$ cat src/rtl/vedic_mult_pipe.sv
// Pipelined Urdhva-Tiryagbhyam multiplier: 3 stages, valid/ready stream.
// Ports: clk, rst_n, in_* operand beat, out_* product beat with tag.

module vedic_mul #(
  parameter int N = 2
) (
  input  logic [N-1:0]   a_i,
  input  logic [N-1:0]   b_i,
  output logic [2*N-1:0] p_o
);

  if (N == 2) begin : g_cell
    logic t1;
    logic t2;
    logic t3;
    logic c1;
    assign t1  = a_i[1] & b_i[0];
    assign t2  = a_i[0] & b_i[1];
    assign t3  = a_i[1] & b_i[1];
    assign c1  = t1 & t2;
    assign p_o = {t3 & c1, t3 ^ c1, t1 ^ t2, a_i[0] & b_i[0]};
  end else begin : g_rec
    localparam int M = N / 2;
    logic [N-1:0] ll;
    logic [N-1:0] hl;
    logic [N-1:0] lh;
    logic [N-1:0] hh;
    logic [N:0]   mid;

    vedic_mul #(.N(M)) u_ll (
      .a_i(a_i[M-1:0]), .b_i(b_i[M-1:0]), .p_o(ll)
    );
    vedic_mul #(.N(M)) u_hl (
      .a_i(a_i[N-1:M]), .b_i(b_i[M-1:0]), .p_o(hl)
    );
    vedic_mul #(.N(M)) u_lh (
      .a_i(a_i[M-1:0]), .b_i(b_i[N-1:M]), .p_o(lh)
    );
    vedic_mul #(.N(M)) u_hh (
      .a_i(a_i[N-1:M]), .b_i(b_i[N-1:M]), .p_o(hh)
    );

    // crosswise sum keeps its carry bit
    assign mid = {1'b0, hl} + {1'b0, lh};
    assign p_o = {hh, ll} + ((2*N)'(mid) << M);
  end

endmodule

module vedic_mult_pipe #(
  parameter int WIDTH = 8,
  parameter int TAG_W = 4
) (
  input  logic               clk,
  input  logic               rst_n,
  input  logic               in_valid,
  output logic               in_ready,
  input  logic [WIDTH-1:0]   in_a,
  input  logic [WIDTH-1:0]   in_b,
  input  logic               in_signed,
  input  logic [TAG_W-1:0]   in_tag,
  output logic               out_valid,
  input  logic               out_ready,
  output logic [2*WIDTH-1:0] out_p,
  output logic [TAG_W-1:0]   out_tag
);

  localparam int H  = WIDTH / 2;
  localparam int W2 = 2 * WIDTH;

  logic adv;

  logic             s1_v_q;
  logic [WIDTH-1:0] s1_a_q;
  logic [WIDTH-1:0] s1_b_q;
  logic             s1_neg_q;
  logic [TAG_W-1:0] s1_tag_q;

  logic             s2_v_q;
  logic [WIDTH-1:0] s2_ll_q;
  logic [WIDTH-1:0] s2_hl_q;
  logic [WIDTH-1:0] s2_lh_q;
  logic [WIDTH-1:0] s2_hh_q;
  logic             s2_neg_q;
  logic [TAG_W-1:0] s2_tag_q;

  logic             out_v_q;
  logic [W2-1:0]    out_p_q;
  logic [TAG_W-1:0] out_tag_q;

  logic             a_neg;
  logic             b_neg;
  logic [WIDTH-1:0] s1_a_d;
  logic [WIDTH-1:0] s1_b_d;
  logic             s1_neg_d;

  logic [WIDTH-1:0] ll_d;
  logic [WIDTH-1:0] hl_d;
  logic [WIDTH-1:0] lh_d;
  logic [WIDTH-1:0] hh_d;

  logic [WIDTH:0]   mid;
  logic [W2-1:0]    mag;
  logic [W2-1:0]    out_p_d;

  // a bubble at the output never blocks
  assign adv      = !out_v_q || out_ready;
  assign in_ready = adv;

  // -2^(W-1) negates to itself, which is the correct magnitude
  assign a_neg    = in_signed & in_a[WIDTH-1];
  assign b_neg    = in_signed & in_b[WIDTH-1];
  assign s1_a_d   = a_neg ? (~in_a + WIDTH'(1)) : in_a;
  assign s1_b_d   = b_neg ? (~in_b + WIDTH'(1)) : in_b;
  assign s1_neg_d = a_neg ^ b_neg;

  vedic_mul #(.N(H)) u_ll (
    .a_i(s1_a_q[H-1:0]), .b_i(s1_b_q[H-1:0]), .p_o(ll_d)
  );
  vedic_mul #(.N(H)) u_hl (
    .a_i(s1_a_q[WIDTH-1:H]), .b_i(s1_b_q[H-1:0]), .p_o(hl_d)
  );
  vedic_mul #(.N(H)) u_lh (
    .a_i(s1_a_q[H-1:0]), .b_i(s1_b_q[WIDTH-1:H]), .p_o(lh_d)
  );
  vedic_mul #(.N(H)) u_hh (
    .a_i(s1_a_q[WIDTH-1:H]), .b_i(s1_b_q[WIDTH-1:H]), .p_o(hh_d)
  );

  assign mid     = {1'b0, s2_hl_q} + {1'b0, s2_lh_q};
  assign mag     = {s2_hh_q, s2_ll_q} + (W2'(mid) << H);
  assign out_p_d = s2_neg_q ? (~mag + W2'(1)) : mag;

  always_ff @(posedge clk) begin
    if (!rst_n) begin
      s1_v_q    <= 1'b0;
      s2_v_q    <= 1'b0;
      out_v_q   <= 1'b0;
      out_p_q   <= '0;
      out_tag_q <= '0;
    end else if (adv) begin
      s1_v_q    <= in_valid;
      s1_a_q    <= s1_a_d;
      s1_b_q    <= s1_b_d;
      s1_neg_q  <= s1_neg_d;
      s1_tag_q  <= in_tag;
      s2_v_q    <= s1_v_q;
      s2_ll_q   <= ll_d;
      s2_hl_q   <= hl_d;
      s2_lh_q   <= lh_d;
      s2_hh_q   <= hh_d;
      s2_neg_q  <= s1_neg_q;
      s2_tag_q  <= s1_tag_q;
      out_v_q   <= s2_v_q;
      out_p_q   <= out_p_d;
      out_tag_q <= s2_tag_q;
    end
  end

  assign out_valid = out_v_q;
  assign out_p     = out_p_q;
  assign out_tag   = out_tag_q;

endmodule

$ cat config.mk
export PLATFORM = ihp-sg13g2
export DESIGN_NAME = vedic_mult_pipe
export DESIGN_NICKNAME = d
export VERILOG_FILES = /design/src/rtl/vedic_mult_pipe.sv
export SDC_FILE = /design/constraint.sdc
export NUM_CORES = 1
export LEC_CHECK = 0
export BUFFER_PORTS_ARGS = -buffer_cell sg13g2_buf_2
export CELL_PAD_IN_SITES_DETAIL_PLACEMENT = 2
export CELL_PAD_IN_SITES_GLOBAL_PLACEMENT = 2
export CORE_MARGIN = 18
export CORE_UTILIZATION = 42
export CTS_CLUSTER_DIAMETER = 40
export DETAILED_ROUTE_END_ITERATION = 16
export GPL_TIMING_DRIVEN = 0
export HOLD_SLACK_MARGIN = 0.15
export PLACE_DENSITY = 0.91
export REMOVE_ABC_BUFFERS = 1
export SETUP_SLACK_MARGIN = 0.3
export SLEW_MARGIN = 10
export SYNTH_ARGS = -nofsm -noshare
export SYNTH_HDL_FRONTEND = slang
export SYNTH_SLANG_ARGS = --single-unit
$ cat constraint.sdc
create_clock -name clk -period 4.1 [get_ports clk]
set_input_delay 0.41 -clock clk [delete_from_list [all_inputs] [get_ports clk]]
set_output_delay 0.41 -clock clk [all_outputs]
set_load 0.01 [all_outputs]
Word-level counts from Yosys, hierarchy flattened. Index checks and enable logic that the tools add are counted.

Flip-flop bits (word level): 81. Latch bits: 0. RAM bits: 0. Bits in read-only memories: 0. Bits of input ports: 25. Output and inout bits: 22. Word-level logic and storage cells: 168. Memories kept: 0.

Add/subtract/negate cells: 13. Multipliers: 0. Divide/modulo/power cells: 0. $lt $le $gt $ge: 0. Equal/unequal tests: 0. Shifts and indexed selects: 0. Multiplexer cells: 3. Bitwise operators: 134. Reduce and logical (&&, ||, !) cells: 3.

Operator list (count): $and 1x1->1 (98); $xor 1x1->1 (33); $add 8x7->8 (4); $add 4x4->5 (4); $add 16x1->16 const B (1); $add 16x13->16 (1); $add 8x1->8 const B (2); $mux 16 (1); $mux 8 (2); $not 16->16 (1); $not 8->8 (2); $add 8x8->9 (1); $reduce_and 2->1 (1); $logic_not 1->1 (1); $logic_or 1x1->1 (1).

Depth between registers and ports, before layout. Gate-level depths: netlist of run 1.

Depth in word-level cells: 5. Gate-level depth with buffers: 18. Mapped depth without buffers: 13.

Modules after synthesis. Synthesis of run 1 repeated with hierarchy kept, for this count alone.

Cells, all modules: 960. Area, all modules: 13143.0 um^2.

Modules (own cells, without submodules): vedic_mult_pipe (times used 1, cells an instance 584, area an instance 9180.5 um^2, sequential area each 3968.1 um^2); vedic_mul at u_hh ... (times used 4, cells an instance 66, area an instance 722.1 um^2, sequential area each 0.0 um^2); vedic_mul at u_hh.g_rec.u_hh ... (times used 16, cells an instance 7, area an instance 67.1 um^2, sequential area each 0.0 um^2).

Worst setup path after synthesis of run 1. Ideal clock, no wire load.

Kind: reg2reg. Start point: register s2_hl_q[0]. End point: register out_p_q[15], in the netlist out_p[15]. Setup time: 0.130 ns. Arrival: 2.324 ns. Data required time: 3.970 ns. Setup slack: 1.646 ns. Stages on the path, launching flop included: 17. Buffers on the path: 3. Clock period less this slack: 2.454 ns. Path through: dfrbpq_1 buf_8 nand3_1 a221oi_1 nor2_1 or2_1 a221oi_1 buf_2 a221oi_1 a221oi_1 buf_4 mux2_1 a221oi_1 nor3_1 a221oi_1 xnor2_1 a21oi_1.

Longest elaborated chain between the ends: 5.

Ends and longest elaborated chain: from (decl) (line 81) `logic [WIDTH-1:0] s2_hl_q;`; from (signal assigned) (line 149) `s2_hl_q <= hl_d;`; $add 8x8->9 * (line 130) `assign mid = {1'b0, s2_hl_q} + {1'b0, s2_lh_q};`; $add 16x13->16 * (line 131) `assign mag = {s2_hh_q, s2_ll_q} + (W2'(mid) << H);`; $not 16->16 (line 132) `assign out_p_d = s2_neg_q ? (~mag + W2'(1)) : mag;`; $add 16x1->16 (line 132); $mux 16 * (line 132); to (signal assigned) (line 155) `out_p_q <= out_p_d;`; to (decl) (line 88) `logic [W2-1:0] out_p_q;`.

Mark *: on every way between the ends. The rest lies on a longest branch, timed or not. A chain may end at the register's enable or synchronous reset.

Worst setup path after layout of run 1. Same ends and word-level chain as after synthesis.

==> metrics, run 1 <==
R2R Path Start s2_hl_q[0]; DRT antenna net count 0; Routability Congestion 0.512; max incr delay on CP 0.51 ns; CP top delay family compound AO/OA/AOI/OAI gates; Initial Util roughly 43%; setup TNS 0 ns; PortBufs between 40 and 50; Design Area, Final 13,700 um2; # IOs between 40 and 50; Tmin final roughly 3.5 ns; DP Wirelength approximately 22,000 um; Layout Utilization 48.8%; Mapped Cells 935; outcome finished, violations left; top_reg_cell synth dfrbpq_1; Clk pin slew, worst setup/hold paths 0.03 ns; Total GRT Usage 9.46%; htree depth 4; slowest CP cell a221oi_1; DRT Metal2 WL about 17,000 um; Setup crit end kind register; Overflow after GRT 0; failing checks max-fanout violations; Synthesis Warnings 1; WL Metal4 764 um; Synth top area share around a third; number of global-route vias before repair approximately 7,000; die area approximately 42,000 um2; RSZ-0062 raised after global routing no; Slew HR a little under 80%; Hold WC Path Type reg -> reg; Placed Area around 13,000 um2; crit path from s2_hl_q[0]; Top cell by count, worst path a221oi_1; post-CTS setup buffer count 0; Antenna Cells 0; Clock Tree Buf Depth 2; fin crit share around 85%; Post-route DRC 0; Worst Path Max Fanout 8; Leak 932 nW; largest net degree at the start of global routing 17; setup skew after layout slightly above 0.006 ns; PwrDens 251 nW/um2; CP required between 4 and 5 ns; share of layout cells above drive strength 1 under 10%; Routed WL 29,700 um; distinct cell type count after synthesis 30; FMAX 287 MHz; synth-to-layout area growth 13.6%; nets approximately 1,100; CTS Buf Count 17; Worst Tran Pin Value ~0.55 ns; CTS Root Cell buf_8; max-slew violation count 0; pre-CTS WS between 0.6 and 0.7 ns; cts repair resizes 0; worst setup margin about 0.6 ns; Seq/Total Area, Yosys 32.8%; synth top area cells dfrbpq_1 33%, nand2_1 9.7%, o21ai_1 8.7%; Final Hold Fails 0; hold_sp s2_hh_q[2]; post-synthesis cell area 12,100 um2; die span in y between 200 and 250 um; WL/cell 27.4 um; FILL cells approximately 2,000; Synth top cells by count 161 x nand2_1, 116 x o21ai_1, 83 x buf_1, 81 x dfrbpq_1, 78 x a21oi_1; Sink Count roughly 80; Max Cap Viol 0; critical path cell sequence buf_1 > nand3_1 > a221oi_1 > nor2_1 > or2_1 > a221oi_1 > a221oi_1 > a221oi_1 > mux2_1 > a221oi_1 > nor3_1 > a221oi_1 > xnor2_1 > a21oi_1; TAP cells 0; crit path kind reg -> reg; Final setup viols 0; initial antenna violation count 0; Mapped Avg Cell Area 12.9 um2; crit start category register; width of the die 206 um; crit path DAT 3.67 ns; Non-Filler Instances ~1,100; first-pass GRT wire length 46,600 um; TritonCTS clock tree built; Yosys reg bits 81; Worst VDD drop between 4 and 5 mV; count leader, synth nand2_1; DR pass1 iterations 4; Hold Buf Count CTS 0; worst path bufs/invs 1; DR iter-0 viols between 300 and 400; pins over their fanout limit 1; dpl cells 1,051; WL Metal3 12,000 um; DR vias approximately 6,700; worst-skew pair later-pin latency ~0.31 ns; core area around 28,000 um2; DR vias/cell 6.16; post-synth top area cell dfrbpq_1; row cnt 44
cell usage in the layout, fill, tap and decap left out, drive strengths merged:
cell type  instances
nand2            161
buf              150
o21ai            116
dfrbpq            81
tiehi             81
a21oi             78
nor2              77
xnor2             72
inv               42
xor2              26
nand3             22
mux2              20
nand2b            18
and2              18
nor3              18
nor2b             15
a21o              15
a22oi             15
a221oi            13
or2               11
nand4             10
nand3b             5
and3               5
or3                5
or4                4
nor4               3
and4               2
area by class of cell:
type                            instances  area [um2]  area share (%)
Multi-Input combinational cell        729        7160            52.1
Sequential cell                        81        3970            28.9
Timing Repair Buffer                  133        1050            7.63
Clock buffer                           17         749            5.45
Tie cell                               81         588            4.28
Inverter                               27         147            1.07
Clock inverter                         15        81.6           0.594
sequential cells by signal (all words and copies together), names as in the netlist:
register / cells
s2_v_q: 1
s2_neg_q: 1
s1_tag_q: 4
out_valid: 1
s1_a_q: 8
s2_hl_q: 8
out_p: 16
out_tag: 4
s2_hh_q: 8
s1_neg_q: 1
s2_tag_q: 4
s1_v_q: 1
s2_ll_q: 8
s2_lh_q: 8
s1_b_q: 8
metrics by stage:
step	hold slack (ns)	total power, W
after floorplan	0.262	0.00221
after global placement	0.282	0.00244
after detailed placement	0.295	0.00252
after CTS	0.270	0.00346
after global routing	0.281	0.00365
final	0.302	0.00344
cells by family after synthesis:
logic type	after synthesis	synth area share (%)
other	1	0.0600
muxes	20	3.00
DFF	81	32.8
xor gates and xnor gates	98	11.8
AOI/OAI and AO/OA	237	19.0
buffers and inverters	124	7.98
and+or+nand+nor	374	25.4
worst min-delay path, stage by stage, from the launching register on:
cell and delay [ns]:
dfrbpq_1 0.18, nand2_1 0.04, o21ai_1 0.04
final timing paths:
| check | slack [ns] | endpoint | cells after the start |
|---|---|---|---|
| worst max-delay path | 0.61 | out_p[15] | 14 |
| worst min-delay path | 0.30 | s2_hh_q[2] | 2 |
| worst max register to register | 0.61 | out_p[15] | 14 |
| worst min register to register | 0.30 | s2_hh_q[2] | 2 |
power by group:
group / switching (W) / internal, W / total, W
combinational: 0.000693 / 0.000474 / 0.00117
clock: 0.000296 / 0.000596 / 0.000893
sequential: 0.000103 / 0.00128 / 0.00138
total: 0.00109 / 0.00235 / 0.00344
metal layers:
metal   track usage (%)  vias up  part of all wire (%)
Metal1                -     3389                     -
Metal2             25.6     3178                    57
Metal3             13.6       99                    41
Metal4           0.0841        0                   2.6
Metal5                0        -                     0
No activity file was read; power rests on OpenSTA's default activity.
==> run 2: changes to the inputs <==
--- a/config.mk
+++ b/config.mk
@@ -9,12 +9,12 @@
 export CELL_PAD_IN_SITES_DETAIL_PLACEMENT = 2
 export CELL_PAD_IN_SITES_GLOBAL_PLACEMENT = 2
 export CORE_MARGIN = 18
-export CORE_UTILIZATION = 42
+export CORE_UTILIZATION = 39
 export CTS_CLUSTER_DIAMETER = 40
 export DETAILED_ROUTE_END_ITERATION = 16
 export GPL_TIMING_DRIVEN = 0
 export HOLD_SLACK_MARGIN = 0.15
-export PLACE_DENSITY = 0.91
+export PLACE_DENSITY = 0.85
 export REMOVE_ABC_BUFFERS = 1
 export SETUP_SLACK_MARGIN = 0.3
 export SLEW_MARGIN = 10
==> constraint.sdc (replaced) <==
create_clock -name clk -period 3.9 [get_ports clk]
set_input_delay 0.39 -clock clk [delete_from_list [all_inputs] [get_ports clk]]
set_output_delay 0.39 -clock clk [all_outputs]
set_load 0.01 [all_outputs]
==> run 2 against run 1 <==
Design area is 0.17% higher. Critical path type unchanged. Worst setup slack gained 0.018 ns. Sequential cell count stayed put. Clock power is 4.8% higher. Power up 5.4%. Critical endpoint unchanged. Via count decreased by 2.2%. Sequential share of layout area hardly changed. Register-to-register slack gained 0.02 ns. The run still ends with max-fanout violations unresolved. Non-clock buffer count grew 3.
==> metrics, run 2 (synthesis gave the netlist of run 1 again) <==
post-CTS setup buffer count 0; row cnt 46; Sink Count roughly 80; cts repair resizes 0; CP required between 4 and 5 ns; PwrDens ~260 nW/um2; Routed WL roughly 29,000 um; sequential share of power 40.1%; CTS Root Cell buf_8; Worst VDD drop 5.11 mV; largest net degree at the start of global routing 17; first-pass GRT wire length 46,500 um; Overflow after GRT 0; Routability Congestion approximately 0.53; crit start category register; DR vias around 6,500; DR pass1 iterations 4; worst setup margin approximately 0.63 ns; Psw 0.00115 W; Final Hold Fails 0; max-slew violation count 0; Setup crit end kind register; number of global-route vias before repair ~7,000; worst-skew pair later-pin latency roughly 0.31 ns; most frequent cells in the layout 161 x nand2_1, 116 x o21ai_1, 89 x buf_1; Post-route DRC 0; Sw Ratio 31.7%; R2R Path Start s2_hl_q[0]; Initial Util about two fifths; max FFs per register 16; DRT antenna net count 0; width of the die around 210 um; Critical Path Sink out_p[15]; Critical R2R Capture out_p[15]; pins over their fanout limit 1; Int Power around 0.0025 W; initial antenna violation count 0; crit path from s2_hl_q[0]; FILL cells 2,126; Hold WC Path Type in -> reg; outcome finished, violations left; Antenna Cells 0; TritonCTS clock tree built; fin crit share 83.9%; Slew HR about four fifths; synth-to-layout area growth 13.8%; RSZ-0062 raised after global routing no; Tmin final roughly 3.3 ns; setup TNS 0 ns; crit path DAT roughly 3.5 ns; commonest non-fill, non-tap cell in the layout nand2_1; TAP cells 0; nets around 1,100; # IOs between 40 and 50; failing checks max-fanout violations; WL/cell roughly 27 um; Clock power frac around a quarter; Worst Path Max Fanout 8; die area around 45,000 um2; Total GRT Usage roughly 9%; combinational share of power between 30% and 40%; htree depth 4; CTS Buf Count 17; share of layout cells above drive strength 1 under 10%; Worst R2R Setup Slack between 0.6 and 0.7 ns; core area between 30,000 and 40,000 um2; die span in y 212 um; DP Wirelength 21,700 um; pre-CTS WS 0.406 ns; DR iter-0 viols about 360; Worst Tran Pin Value just over 0.5 ns; setup skew after layout ~0.015 ns; Clk pin slew, worst setup/hold paths about 0.030 ns; PortBufs 46; DR vias/cell 6.00; Max Cap Viol 0; Leak approximately 1100 nW; Hold Buf Count CTS 0; crit path kind reg -> reg; FMAX 306 MHz; Final setup viols 0; reg2reg path depth 14; Clock Tree Buf Depth 2
[run 2: cell count changes in the layout (fill, tap and decap cells not counted)]
cell,delta
buf_2,+1
buf_1,+2
[run 2: how the worst min path moves through the flow]
stage | endpoint | startpoint | cells past startpoint
floorplan | s2_hh_q[2] | s2_hh_q[2] | 2
global placement | out_p[9] | out_p[9] | 2
detailed placement | out_tag[3] | out_tag[3] | 2
CTS | s1_v_q | in_valid | 3
global route | s1_tag_q[2] | in_tag[2] | 2
finish | s1_v_q | in_valid | 3
[run 2: power by group through the flow]
| stage | Combinational (W) | Clock, W | Sequential (W) |
|---|---|---|---|
| floorplan | 0.000837 | 0 | 0.00149 |
| global route | 0.00139 | 0.000990 | 0.00147 |
| CTS | 0.00123 | 0.000949 | 0.00146 |
| finish | 0.00124 | 0.000936 | 0.00146 |
| global placement | 0.00104 | 0 | 0.00153 |
| detailed placement | 0.00120 | 0 | 0.00146 |
[run 2: metal layers]
layer	global-route usage, %	wire, um	vias up	share of wire, %
Metal1	-	-	3405	-
Metal2	23.8	16500	3018	57
Metal3	12.7	11900	98	41
Metal4	0.108	659	0	2.3
Metal5	0	0	-	0
[run 2: area by class of cell]
type / instances / area [um2] / share of cell area, %
multi-input cells: 729 / 7160 / 52.0
flip-flops and latches: 81 / 3970 / 28.8
repair buffers: 136 / 1070 / 7.79
clock buffers: 17 / 749 / 5.44
tie cells: 81 / 588 / 4.27
inverters: 27 / 147 / 1.07
clock inverters: 15 / 81.6 / 0.593
[run 2: critical path, cell delays in order, from the launching register on]
cell	delay [ns]
dfrbpq_1	0.22
buf_1	0.21
nand3_1	0.15
a221oi_1	0.30
nor2_1	0.16
a221oi_1	0.47
or4_1	0.21
nand4_1	0.27
or4_1	0.27
mux2_1	0.13
a221oi_1	0.27
nor3_1	0.12
a221oi_1	0.19
xnor2_1	0.13
a21oi_1	0.07
[run 2: metrics by stage]
| step | hold slack [ns] | utilization (%) | instance area (um2) | total power (W) | instances |
|---|---|---|---|---|---|
| after floorplan | 0.262 | - | 11900 | 0.00232 | 918 |
| after global placement | 0.281 | 40.2 | 12300 | 0.00257 | 964 |
| after detailed placement | 0.286 | 42.3 | 12900 | 0.00266 | 1051 |
| after CTS | 0.245 | 45.0 | 13700 | 0.00364 | 1083 |
| after global routing | 0.249 | 45.1 | 13800 | 0.00385 | 1086 |
| final | 0.276 | 45.1 | 13800 | 0.00363 | 1086 |
